`config.mk`:
```
export PLATFORM = asap7
export DESIGN_NAME = pend_encoder
export DESIGN_NICKNAME = d
export VERILOG_FILES = /design/src/rtl/pend_encoder.sv
export SDC_FILE = /design/constraint.sdc
export NUM_CORES = 1
export LEC_CHECK = 0
export BUFFER_PORTS_ARGS = -buffer_cell BUFx4_ASAP7_75t_R
export CELL_PAD_IN_SITES_DETAIL_PLACEMENT = 1
export CELL_PAD_IN_SITES_GLOBAL_PLACEMENT = 2
export CORE_MARGIN = 1.2
export CORE_UTILIZATION = 35
export CORNER = WC
export DETAILED_ROUTE_END_ITERATION = 16
export PLACE_DENSITY = 0.91
export SYNTH_ARGS = -nofsm -noshare
export SYNTH_HDL_FRONTEND = slang
export SYNTH_SLANG_ARGS = --single-unit
```
`constraint.sdc`:
```
# times in ps, capacitances in fF
create_clock -name clk -period 1230 [get_ports clk]
set_input_delay 123 -clock clk [delete_from_list [all_inputs] [get_ports clk]]
set_output_delay 123 -clock clk [all_outputs]
set_load 2 [all_outputs]
```
`src/rtl/pend_encoder.sv`:
```
// Sticky pending-request capture; emits one encoded index per valid/ready transfer.
// Latency: req_in pulse to out_valid is 2 edges from idle; one index per cycle back-to-back.
// Backpressure: out_idx frozen while out_ready is low; new requests keep accumulating in pend.
module pend_encoder #(
    parameter int N = 16,
    parameter bit RR = 1'b0,
    localparam int IDX_W = $clog2(N)
) (
    input  logic             clk,
    input  logic             rst_n,
    input  logic [N-1:0]     req_in,
    input  logic             out_ready,
    input  logic             ovf_clr,
    output logic [IDX_W-1:0] out_idx,
    output logic             out_valid,
    output logic [N-1:0]     pend,
    output logic [IDX_W:0]   pend_cnt,
    output logic             overflow
);

    typedef enum logic {IDLE, HOLD} state_t;

    state_t           state_q, state_d;
    logic [IDX_W-1:0] last_q, last_d;
    logic [IDX_W-1:0] idx_d;
    logic [IDX_W-1:0] sel_idx;
    logic [IDX_W-1:0] pos;
    logic             sel_any;
    logic             load;
    logic             accept;
    logic             ovf_evt;
    logic [N-1:0]     clr_mask;
    logic [N-1:0]     sel_src;
    logic [N-1:0]     pend_next;

    assign out_valid = (state_q == HOLD);
    assign accept    = out_valid & out_ready;
    assign clr_mask  = accept ? (N'(1) << out_idx) : '0;
    assign sel_src   = pend & ~clr_mask;
    assign pend_next = sel_src | req_in;
    // A re-request on the bit being accepted is a fresh request, not an overflow.
    assign ovf_evt   = |(req_in & sel_src);

    // Scan in reverse search order so the first hit in search order is the last write.
    always_comb begin
        sel_idx = '0;
        pos     = '0;
        sel_any = |sel_src;
        for (int i = N - 1; i >= 0; i--) begin
            if (RR) begin
                pos = IDX_W'((int'(last_q) + 1 + i) % N);
            end else begin
                pos = IDX_W'(i);
            end
            if (sel_src[pos]) begin
                sel_idx = pos;
            end
        end
    end

    always_comb begin
        state_d = state_q;
        load    = 1'b0;
        case (state_q)
            IDLE: begin
                if (sel_any) begin
                    load    = 1'b1;
                    state_d = HOLD;
                end
            end
            HOLD: begin
                if (accept) begin
                    if (sel_any) begin
                        load = 1'b1;
                    end else begin
                        state_d = IDLE;
                    end
                end
            end
            default: state_d = IDLE;
        endcase
        idx_d  = load ? sel_idx : out_idx;
        last_d = load ? sel_idx : last_q;
    end

    always_ff @(posedge clk or negedge rst_n) begin
        if (!rst_n) begin
            state_q  <= IDLE;
            out_idx  <= '0;
            last_q   <= IDX_W'(N - 1);
            pend     <= '0;
            pend_cnt <= '0;
            overflow <= 1'b0;
        end else begin
            state_q  <= state_d;
            out_idx  <= idx_d;
            last_q   <= last_d;
            pend     <= pend_next;
            pend_cnt <= (IDX_W + 1)'($countones(pend_next));
            overflow <= ovf_evt | (overflow & ~ovf_clr);
        end
    end

endmodule
```
### Word level (Yosys, flattened, before mapping)

Cells that the tools add are included.

| storage, ports and cells | value |
|---|---|
| output and inout port bits | 27 |
| logic and storage cells | 54 |
| register bits | 27 |

| cells by class | value |
|---|---|
| muxes and demuxes | 22 |
| shift-type cells | 1 |
| $add $sub $neg | 15 |
| bitwise logic cells | 9 |
| reductions and logical operators | 2 |

Operators with widths:

| kind | number |
|---|---|
| 4-bit 2-to-1 mux | 16 |
| 16-bit AND | 2 |
| 16-bit OR reduction | 2 |
| 1-bit by 1-bit adder with 2-bit output | 8 |
| 16-bit 2-to-1 mux | 1 |
| 16-bit inverter | 1 |
| 16-bit OR | 1 |
| 1-bit by 4-bit left shift with 16-bit output, first input constant | 1 |
| 2-bit by 2-bit adder with 3-bit output | 4 |
| 3-bit by 3-bit adder with 4-bit output | 2 |
| 4-bit by 4-bit adder with 5-bit output | 1 |
| 1-bit case mux with 2 select lines | 2 |
| 1-bit 2-to-1 mux | 3 |
| 1-bit AND | 2 |
| 1-bit inverter | 2 |
| 1-bit OR | 1 |

### Logic depth before layout (Yosys ltp)

Gate-level depths: netlist (run 1).

| depth | value |
|---|---|
| word-level depth | 20 |
| mapped depth | 17 |
| mapped depth without buffers | 15 |

### Worst setup path before layout (run 1)

OpenSTA, ideal clock, no wires.

| timing path | value |
|---|---|
| path type | flip-flop to flip-flop |
| start | register state_q, in the netlist out_valid |
| end | register pend_cnt[3] |
| data arrival time | 928.2 ps |
| setup slack | 267.6 ps |
| period minus slack after synthesis | 962.4 ps |
| cell stages (with the launch flop) | 18 |
| required time | 1195.8 ps |
| cell sequence | DFFASRHQNx1 INVx5 AND4x2 BUFx3 AOI21x1 OR2x2 FAx1 INVx1 FAx1 INVx1 FAx1 INVx1 FAx1 AO21x1 BUFx2 MAJx2 MAJx2 XOR2x2 |

| on the way | value |
|---|---|
| cells in the longest elaborated chain, start to end | 9 |
| elaborated cells between the ends (all ways) | 20 |
| classes of those cells | 15 x add/sub; 1 x mux; 4 x bitwise |

Ends and longest elaborated chain:

| what | line | source |
|---|---|---|
| start: declaration | 23 | `state_t state_q, state_d;` |
| start signal: assignment | 95 | `state_q <= state_d;` |
| 1-bit AND | 37 | `assign accept = out_valid & out_ready;` |
| 16-bit 2-to-1 mux | 38 | `assign clr_mask = accept ? (N'(1) << out_idx) : '0;` |
| 16-bit inverter | 39 | `assign sel_src = pend & ~clr_mask;` |
| 16-bit AND | 39 |  |
| 16-bit OR | 40 | `assign pend_next = sel_src \| req_in;` |
| net pend_next[9] | 34 | `logic [N-1:0] pend_next;` |
| 1-bit by 1-bit adder with 2-bit output (not written as such) | 99 | `pend_cnt <= (IDX_W + 1)'($countones(pend_next));` |
| 2-bit by 2-bit adder with 3-bit output (not written as such) | 99 |  |
| 3-bit by 3-bit adder with 4-bit output (not written as such) | 99 |  |
| 4-bit by 4-bit adder with 5-bit output (not written as such) | 99 |  |
| end signal: assignment | 99 |  |
| end: declaration | 17 | `output logic [IDX_W:0] pend_cnt,` |

The timed path passes the listed nets, and every way through them passes these cells.
A chain may end at the register's enable or synchronous reset.

### Final worst setup path (run 1)

Ends and elaborated chain as after synthesis.

==> summary.md, run 1 <==
| Metric | Value |
|---|---|
| R2R setup slack | 218 ps |
| Post-detailed-placement cell area | 34.7 µm² |
| Setup crit start kind | register |
| Capture point of the worst reg-to-reg path | pend_cnt[3] |
| Wire length of the first global-routing pass | 1000 µm |
| Worst-case vdd ir drop | 412 µV |
| Minimum clock period | 1012 ps |
| Worst setup slack before clock tree synthesis | 208 ps |
| Share of final-layout standard cells stronger than drive strength 1 | 37.5% |
| End point of the critical path | pend_cnt[3] |
| Final setup TNS | 0 ps |
| Remaining antenna violation count | 0 |
| Synthesis warning total | 1 |
| Total congestion overflow after global routing | 0 |
| Number of CTS-inserted buffers | 3 |
| Via count normalized by instance count | 6.15 |
| Area grow syn2layout | 27.0% |
| Area of the die | 127 µm² |
| Commonest non-fill, non-tap cell in the layout | BUFx4 |
| Start of the worst register-to-register path | out_valid |
| Number of buffer cells added on primary ports | 46 |
| Placement row count | 32 |
| Post-CTS resize count | 0 |
| Initial DRT Pass Iterations | 4 |
| Startpoint-to-endpoint class of the critical path | reg -> reg |
| Distinct cells, synth | 38 |
| Relative slew margins | 64.2% |
| Maximum fanout along the worst path | 8 |
| Antenna diode instance count | 0 |
| Power per standard cell area | 1520 nW/µm² |
| Initial Utilization | 36.3% |
| Post-CTS Setup Repair Bufs | 0 |
| Clock latency at the later pin of the worst-skew pair | 82 ps |
| Count of nets after finishing | 303 |
| Data required time of the critical path | 1290 ps |
| Seq/Total Area, Yosys | 37.0% |
| Run status | completed |
| Leakage power of the design | 394 nW |
| Drt drc | 0 |
| I/O Pins | 47 |
| Die boundary height | 11.3 µm |
| Iteration-0 DRC Markers | 67 |
| Number of synthesized register bits | 27 |
| Clock transition at the registers of the reported paths | 83 ps |
| Peak Freq | 988 MHz |
| Critical Path Sink Type | register |
| HPWL after detailed placement | 537 µm |
| Worst hold slack | 37.9 ps |
| Buffer cell driving the clock tree root | BUFx2 |
| Path type of the worst min-delay path | in -> async |
| Final worst-path cycle share | 82.3% |
| Routability congestion estimate from global placement | 0.558 |
| Core region area | 76.0 µm² |
| Routed vias | 2066 |
| TritonCTS clock tree | built |
| Post-synth design cell area | 27.6 µm² |
| Worst path setup slack after routing | 218 ps |
| Number of clock sinks seen by CTS | 27 |
| Number of hold violations in the final report | 0 |
| Vias in the first global route | 2107 |
| Mean routed wirelength per cell | 1.85 µm |
| Max cap viols | 0 |
| Synthesized netlist cell count | 202 |
| Crit path arrival time | 1072 ps |
| Clk_skew | 10.5 ps |
| Worst-case clock buffer depth | 2 |
| Synthesized area per cell | 0.137 µm² |
| Register Area | 10.2 µm² |
| Max-slew violation total from the final report | 0 |
| Area of the multi-input gates | 15.0 µm² |
| Transition at the pin with the smallest max-transition slack | 115 ps |
| Startpoint of the worst setup timing path | out_valid |
| GR Util All Layers | 6.19% |
| H-tree depth | 1 |
| Setup-violating endpoint count in the final report | 0 |
| Commonest non-fill, non-tap cells in the layout | BUFx4, INVx1, DFFASRHQNx1, TIEHIx1 |
| Largest net degree at the start of global routing | 28 |
| Unrepaired setup endpoints after global routing | false |
| Total detailed-routing wirelength | 621 µm |
| Fillcell total | 502 |
| R2R cell count | 15 |
| Number of hold-repair buffers added at the cts stage | 0 |
| DIE WIDTH | 11.3 µm |
| Design Area, Final | 35.1 µm² |
flip-flops by register name, summed over array words and instances (netlist names):
signal,cells
out_valid,1
pend_cnt,5
pend,16
overflow,1
out_idx,4
how the worst min path moves through the flow:
| stage | end | depth (start not counted) | slack, ps |
|---|---|---|---|
| 2_1_floorplan | out_idx[0] | 0 | 95 |
| 5_1_grt | pend_cnt[2] | 1 | 35 |
| 3_5_place_dp | out_valid | 1 | 108 |
| 6_report | pend_cnt[2] | 1 | 38 |
| 3_3_place_gp | out_valid | 1 | 108 |
| 4_1_cts | pend_cnt[2] | 1 | 40 |
area by class of cell:
class | count | area share, %
multi-input cells | 130 | 42.7
flip-flops and latches | 27 | 29.2
repair buffers | 46 | 13.4
well taps | 64 | 5.32
inverters | 38 | 5.11
tie cells | 27 | 3.37
clock buffers | 3 | 0.623
clock inverters | 1 | 0.333
power breakdown:
group	leakage (nW)	internal (mW)	switching, mW
combinational	313	0.0109	0.0102
clock	4.95	0.00254	0.00693
sequential	75.6	0.0210	0.00151
total	394	0.0344	0.0186
kinds of logic after synthesis:
family,after synthesis,synth area share [%]
AOI/OAI and AO/OA,63,26.1
adders and majority gates,12,8.34
buffers and inverters,44,8.60
DFF,27,37.0
and+or+nand+nor,49,16.3
other,1,0.158
xor gates and xnor gates,6,3.48
worst max-delay path: stages, from the launching register on:
cell         delay (ps)
DFFASRHQNx1         141
INVx5                25
AND4x1               89
AOI21x1              43
OR2x2                53
FAx1                 97
INVx1                27
FAx1                 78
INVx1                30
FAx1                 84
INVx1                27
FAx1                 90
AO21x1               59
MAJx2                49
MAJx2                47
XOR2x2               51
stage by stage:
stage                     total power [mW]  util [%]  instances
after floorplan                     0.0377         -        228
after global placement              0.0445      45.7        332
after detailed placement            0.0447      45.7        332
after CTS                           0.0539      46.1        336
after global routing                0.0556      46.1        336
final                               0.0534      46.1        336
metal layers:
layer / vias up / part of all wire, % / wire length [µm] / track usage (%)
M1: 771 / - / - / -
M4: 34 / 6.1 / 38 / 1.28
M6: 0 / 0 / 0 / 0
M3: 94 / 52 / 320 / 12.8
M2: 1167 / 37 / 227 / 13.3
M5: 0 / 5.6 / 35 / 2.63
M7: - / 0 / 0 / 0
synthesized netlist by cell type, drive strengths merged:
cell type / n / area (µm²)
AOI21: 19 / 2.22
AO221: 1 / 0.146
MAJ: 2 / 0.262
XNOR2: 4 / 0.642
AO32: 4 / 0.481
FA: 10 / 2.04
AO22: 4 / 0.525
OA21: 3 / 0.306
NOR2: 6 / 0.525
OAI21: 5 / 0.583
DFFASRHQN: 27 / 10.2
OR3: 4 / 0.350
XOR2: 2 / 0.321
AO31: 1 / 0.233
AO222: 2 / 0.350
AND5: 1 / 0.117
OA211: 2 / 0.233
AND3: 3 / 0.262
AND4: 6 / 0.671
AND2: 8 / 0.700
OA31: 1 / 0.219
TIEHI: 1 / 0.0437
AO21: 20 / 1.76
BUF: 6 / 0.583
NAND2: 2 / 0.175
OR4: 3 / 0.306
OAI22: 1 / 0.146
OR2: 16 / 1.40
INV: 38 / 1.79
No activity file was read; power rests on OpenSTA's default activity.
==> inputs of run 2 (changes only) <==
- ABC_AREA: not set -> 1
- CORE_UTILIZATION: 35 -> 32
- PLACE_DENSITY: 0.91 -> 0.89
- clock period: 1230 -> 854 ps (I/O delays scaled with it)
==> run 2 against run 1 <==
  * The run now ends with negative setup slack unresolved
  * Critical path depth up 2
  * Area after synthesis up 0.74%
  * Die area up 8.0%
  * Hold slack worse by 26 ps
  * Utilization up 2.1 points
  * Sequential power up 40%
  * Synthesized cell count up 5.4%
  * Total power up 61%
  * Global-route usage down 0.16 points
  * Final cell count up 19%
  * Highest routed layer unchanged
==> summary.md, run 2 <==
| Metric | Value |
|---|---|
| Run status | complete, but fails checks |
| Failing checks | negative setup slack |
| Worst-case vdd ir drop | 532 µV |
| Share of final-layout standard cells stronger than drive strength 1 | 45.7% |
| Post-synth design cell area | 27.8 µm² |
| Relative slew margins | 66.5% |
| Clock transition at the registers of the reported paths | 74 ps |
| Wire length of the first global-routing pass | 1050 µm |
| Peak Freq | 1140 MHz |
| Total detailed-routing wirelength | 649 µm |
| Initial DRT Pass Iterations | 3 |
| Max cap viols | 0 |
| Commonest non-fill, non-tap cells in the layout | INVx1, BUFx4, BUFx2, DFFASRHQNx1, TIEHIx1 |
| Initial Utilization | 33.8% |
| Top post-synthesis cells by count | INVx1, DFFASRHQNx1, NAND2x1, OR2x2, AOI21x1 |
| Family with the most delay on the worst path | adder cells |
| Remaining antenna violation count | 0 |
| Synthesis warning total | 1 |
| H-tree depth | 1 |
| Setup crit start kind | register |
| Startpoint-to-endpoint class of the critical path | reg -> reg |
| Iteration-0 DRC Markers | 68 |
| Data required time of the critical path | 907 ps |
| Dominant cell by count in the synthesized netlist | INVx1 |
| Final setup TNS | -79.0 ps |
| Power per standard cell area | 2160 nW/µm² |
| Worst path setup slack after routing | -23.7 ps |
| Number of synthesized register bits | 27 |
| Area grow syn2layout | 42.5% |
| Via count normalized by instance count | 5.32 |
| Switching power | 0.0301 mW |
| Number of CTS-inserted buffers | 3 |
| Maximum fanout along the worst path | 4 |
| I/O Pins | 47 |
| List of cells traversed by the critical path | BUFx3, INVx4, OR3x1, OAI21x1, INVx2, OR2x2, FAx1, INVx1, FAx1, INVx1, FAx1, INVx1, FAx1, INVx1, NAND2x2, FAx1, XOR2x2 |
| Count of buffer and inverter cells on the critical path | 7 |
| Total congestion overflow after global routing | 0 |
| Setup-violating endpoint count in the final report | 5 |
| Die boundary height | 11.7 µm |
| Cell with the biggest individual delay on the critical path | DFFASRHQNx1 |
| Delay contributed by the slowest stage of the critical path | 104 ps |
| Buffer cell driving the clock tree root | BUFx2 |
| Seq/Total Area, Yosys | 36.8% |
| Number of buffer cells added on primary ports | 46 |
| Primary FF master, synth | DFFASRHQNx1 |
| HPWL after detailed placement | 573 µm |
| DIE WIDTH | 11.7 µm |
| Minimum clock period | 878 ps |
| Antenna diode instance count | 0 |
| Final worst-path cycle share | 103% |
| Path type of the worst min-delay path | in -> async |
| Clock latency at the later pin of the worst-skew pair | 78 ps |
| Share of flip-flops with an asynchronous set or reset after synthesis | 100% |
| Number of hold-repair buffers added at the cts stage | 0 |
| Number of hold violations in the final report | 0 |
| Biggest area consumer among synthesized cells | DFFASRHQNx1 |
| Synthesized area per cell | 0.131 µm² |
| Mean routed wirelength per cell | 1.62 µm |
| Placement row count | 33 |
| Clk_skew | 9.47 ps |
| Worst-case clock buffer depth | 2 |
| Max-slew violation total from the final report | 0 |
| Worst setup slack before clock tree synthesis | -45.1 ps |
| Clock power frac | 14.8% |
| Leakage power of the design | 496 nW |
| Critical Path Sink Type | register |
| Area of the die | 137 µm² |
| GR Util All Layers | 6.02% |
| Transition at the pin with the smallest max-transition slack | 107 ps |
| Most frequent cell on the critical path | FAx1 |
| Drt drc | 0 |
| Crit path arrival time | 930 ps |
| Main area contributors after synthesis | DFFASRHQNx1, INVx1, FAx1 |
| Number of flip-flops under the largest register name | 16 |
| Number of clock sinks seen by CTS | 27 |
| Distinct cells, synth | 35 |
| Register with the most flip-flops | pend |
| Sequential share of power | 36.9% |
| Fraction of power spent switching nets | 35.2% |
| Area fraction of the dominant cell type after synthesis | 36.8% |
| Unrepaired setup endpoints after global routing | true |
| Largest net degree at the start of global routing | 28 |
| Synthesized netlist cell count | 213 |
| Routability congestion estimate from global placement | 0.561 |
| TritonCTS clock tree | built |
| Count of nets after finishing | 366 |
| Combinational Power Share | 48.3% |
| Design internal power | 0.0551 mW |
| Leading registers by flop count | pend (16), pend_cnt (5), out_idx (4) |
| Vias in the first global route | 2203 |
| Routed vias | 2132 |
| Core region area | 82.3 µm² |
[run 2: cell types whose count changed after synthesis, sizes merged, moves of 5 or more]
cell   previous run  this run
AOI21            19        12
AND2              8         3
INV              38        58
AO21             20        13
AND4              6         0
NAND2             2        25
[run 2: what timing repair did]
action,in CTS,in global routing
resized for setup,1,6
setup endpoints to repair,5,5
gates cloned,0,0
pin swaps,7,1
setup buffers,8,5
[run 2: final timing paths]
path | depth (start not counted) | from | slack (ps) | endpoint
min in group clk | 2 | req_in[5] | 45 | pend[5]
min | 1 | rst_n | 12 | out_idx[2]
max in group asynchronous | 1 | rst_n | 807 | pend[2]
max reg2reg | 17 | out_idx[2] | -24 | pend_cnt[2]
min reg2reg | 3 | pend[0] | 109 | pend[0]
max | 17 | out_idx[2] | -24 | pend_cnt[2]
[run 2: kinds of logic after synthesis]
kind of cell               count (synthesis)  synth area share [%]
AOI/OAI and AO/OA                         37                  14.7
xor gates and xnor gates                   5                  2.88
adders and majority gates                 10                  7.33
buffers and inverters                     60                  11.5
DFF                                       27                  36.8
other                                      1                 0.157
and+or+nand+nor                           73                  26.7
[run 2: power groups by stage]
stage	Clock, mW	Sequential, mW	Combinational [mW]
after global routing	0.0136	0.0318	0.0435
after CTS	0.0127	0.0316	0.0404
final	0.0127	0.0316	0.0414
after global placement	0	0.0324	0.0392
after floorplan	0	0.0327	0.0246
after detailed placement	0	0.0325	0.0397
[run 2: per-stage QoR]
stage	hold WS, ps	power (mW)	util (%)	cell area, µm²	instances
2_1_floorplan	57.2	0.0573	-	29.0	239
3_3_place_gp	112	0.0717	46.2	38.0	384
3_5_place_dp	112	0.0722	46.2	38.0	384
4_1_cts	10.4	0.0848	47.3	38.9	396
5_1_grt	9.42	0.0889	48.2	39.7	401
6_report	12.3	0.0857	48.2	39.7	401
[run 2: layout make-up]
type	instances	area (µm²)
clock buffers	4	0.292
fillers	601	42.6
inverters	58	2.90
multi-input cells	125	14.6
flip-flops and latches	27	10.2
well taps	66	1.92
tie cells	27	1.18
repair buffers	94	8.51
[run 2: routing by layer]
metal | track usage [%] | routed length [µm] | part of all wire, %
M3 | 12.8 | 322 | 50
M6 | 0 | 0 | 0
M2 | 13.3 | 248 | 38
M4 | 1.05 | 45 | 6.9
M7 | 0 | 0 | 0
M5 | 1.99 | 33 | 5.1
==> inputs of run 3 (changes only) <==
- CELL_PAD_IN_SITES_DETAIL_PLACEMENT: 1 -> not set
- CELL_PAD_IN_SITES_GLOBAL_PLACEMENT: 2 -> not set
- CORE_UTILIZATION: 32 -> 35
- PLACE_DENSITY: 0.89 -> 0.7
==> run 3 against run 2 <==
  * Clock power hardly changed
  * Setup slack worse by 15 ps
  * Largest cell class unchanged
  * Non-clock buffer count is 3 lower
  * Die area fell by 6.9%
  * Cell area is 1.2% lower
  * Sequential share of layout area grew 0.32 points
  * Critical path depth down 1
  * The flow still finishes with violations (negative setup slack)
  * Combinational power grew 3%
==> summary.md, run 3 (synthesis gave the netlist of run 2 again) <==
| Metric | Value |
|---|---|
| Fraction of power spent switching nets | 34.3% |
| DIE WIDTH | 11.3 µm |
| Minimum clock period | 892 ps |
| Die boundary height | 11.3 µm |
| Leading registers by flop count | pend (16), pend_cnt (5), out_idx (4) |
| Clk_skew | 10.0 ps |
| Placement row count | 32 |
| Setup-violating endpoint count in the final report | 5 |
| Mean routed wirelength per cell | 1.48 µm |
| Initial Utilization | 36.4% |
| Data required time of the critical path | 905 ps |
| Fillcell total | 426 |
| GR Util M4 | 1.34% |
| Clock transition at the registers of the reported paths | 73 ps |
| Wl on M2 | 208 µm |
| Max-slew violation total from the final report | 0 |
| GR Util All Layers | 5.98% |
| Largest net degree at the start of global routing | 28 |
| Number of hold violations in the final report | 0 |
| Number of clock sinks seen by CTS | 27 |
| Core region area | 76.5 µm² |
| Setup crit start kind | register |
| I/O Pins | 47 |
| Final worst-path cycle share | 104% |
| Routability congestion estimate from global placement | 0.582 |
| Number of CTS-inserted buffers | 3 |
| Worst-case vdd ir drop | 815 µV |
| Buffer cell driving the clock tree root | BUFx2 |
| Critical Path Sink Type | register |
| Unrepaired setup endpoints after global routing | true |
| Wire length of the first global-routing pass | 974 µm |
| Crit path arrival time | 943 ps |
| Design internal power | 0.0563 mW |
| Startpoint-to-endpoint class of the critical path | reg -> reg |
| Total congestion overflow after global routing | 0 |
| Final std cells w/o fill | 396 |
| Clock latency at the later pin of the worst-skew pair | 77 ps |
| Number of placed instances with taps included | 381 |
| Iteration-0 DRC Markers | 63 |
| Power per standard cell area | 2210 nW/µm² |
| Via count normalized by instance count | 5.38 |
| Antenna diode instance count | 0 |
| R2R setup slack | -38 ps |
| Maximum fanout along the worst path | 3 |
| Worst-case clock buffer depth | 2 |
| Path type of the worst min-delay path | in -> async |
| Final setup TNS | -151 ps |
| Capture point of the worst reg-to-reg path | pend_cnt[2] |
| Area of the die | 128 µm² |
| Vias in the first global route | 2157 |
| Sequential share of power | 36.5% |
| Register with the most flip-flops | pend |
| Leakage power of the design | 485 nW |
| Failing checks | negative setup slack |
| Start of the worst register-to-register path | out_idx[2] |
| Number of buffer cells added on primary ports | 46 |
| M3 routed wirelength | 295 µm |
| Routed wire length on M4 | 51 µm |
| M2 GRT Util | 13.1% |
| Switching power | 0.0297 mW |
| Worst path setup slack after routing | -38.4 ps |
| Transition at the pin with the smallest max-transition slack | 128 ps |
| Count of nets after finishing | 363 |
| Global Route M3 Usage | 12.6% |
| Area grow syn2layout | 40.8% |
| H-tree depth | 1 |
| Clock power frac | 14.3% |
| TritonCTS clock tree | built |
| Relative slew margins | 60.1% |
| Share of final-layout standard cells stronger than drive strength 1 | 44.6% |
| Combinational Power Share | 49.2% |
| Total detailed-routing wirelength | 588 µm |
| Remaining antenna violation count | 0 |
| Max cap viols | 0 |
| R2R cell count | 16 |
| Post-layout utilization of the core | 51.2% |
| Peak Freq | 1120 MHz |
| Drt drc | 0 |
| Initial DRT Pass Iterations | 3 |
| Run status | complete, but fails checks |
| Routed vias | 2129 |
| Global-route layer with the greatest usage | M2 |
| HPWL after detailed placement | 521 µm |
| Number of flip-flops under the largest register name | 16 |
| Commonest non-fill, non-tap cells in the layout | INVx1, BUFx4, BUFx2, DFFASRHQNx1, TIEHIx1 |
## run 3: cell count changes in the layout (fill, tap and decap cells not counted)
cell	before	now
BUFx4f	1	0
BUFx6f	3	4
BUFx3	4	6
NOR3x2	3	1
BUFx2	44	39
NOR3x1	0	2
## run 3: metal layers
layer | vias to the layer above | part of all wire [%]
M3 | 125 | 50
M2 | 1137 | 35
M6 | 0 | 0
M7 | - | 0
M1 | 835 | -
M4 | 32 | 8.7
M5 | 0 | 5.6
## run 3: what timing repair did
| item | 4_1_cts | 5_1_grt |
|---|---|---|
| gates cloned | 0 | 0 |
| endpoints found under the setup margin | 5 | 5 |
| resized for setup | 1 | 2 |
| hold buffers | 0 | 0 |
| setup buffers | 8 | 4 |
| pin swaps | 11 | 11 |
## run 3: worst max path at each step
stage                              to  slack (ps)  startpoint
after floorplan           pend_cnt[2]         -41   out_valid
after global placement    pend_cnt[3]         -15  out_idx[0]
after detailed placement  pend_cnt[2]         -38  out_idx[0]
final                     pend_cnt[2]         -38  out_idx[2]
after global routing      pend_cnt[2]         -86  out_idx[2]
after CTS                 pend_cnt[2]         -48  out_idx[0]
## run 3: through the flow
| stage | worst slack, ps | total power [mW] | area, µm² | hold slack [ps] |
|---|---|---|---|---|
| 4_1_cts | -47.7 | 0.0861 | 38.9 | 11.9 |
| 6_report | -38.4 | 0.0865 | 39.2 | 10.9 |
| 5_1_grt | -86.2 | 0.0898 | 39.2 | 11.3 |
| 3_5_place_dp | -37.9 | 0.0724 | 37.9 | 112 |
| 2_1_floorplan | -40.7 | 0.0573 | 29.0 | 57.2 |
| 3_3_place_gp | -15.2 | 0.0719 | 37.9 | 110 |
## run 3: power by group through the flow
| stage | sequential, mW | combinational [mW] | clock [mW] |
|---|---|---|---|
| 6_report | 0.0316 | 0.0425 | 0.0124 |
| 3_3_place_gp | 0.0324 | 0.0395 | 0 |
| 3_5_place_dp | 0.0325 | 0.0399 | 0 |
| 4_1_cts | 0.0316 | 0.0420 | 0.0125 |
| 5_1_grt | 0.0318 | 0.0448 | 0.0131 |
| 2_1_floorplan | 0.0327 | 0.0246 | 0 |
## run 3: layout make-up
type | instances | area [µm²] | share of cell area, %
tie cells | 27 | 1.18 | 3.01
clock buffers | 4 | 0.292 | 0.744
multi-input cells | 125 | 14.3 | 36.6
inverters | 58 | 2.90 | 7.41
well taps | 64 | 1.87 | 4.76
repair buffers | 91 | 8.35 | 21.3
flip-flops and latches | 27 | 10.2 | 26.1
## run 3: critical path: stages, from the launching register on
cell         delay (ps)
DFFASRHQNx1         129
BUFx2                53
NOR3x1               28
BUFx3                31
AOI21x1              15
OR2x2                44
FAx1                109
INVx1                29
FAx1                 72
INVx1                29
FAx1                 80
INVx1                28
FAx1                 69
INVx1                34
NAND2x2              28
FAx1                 32
XOR2x2               56
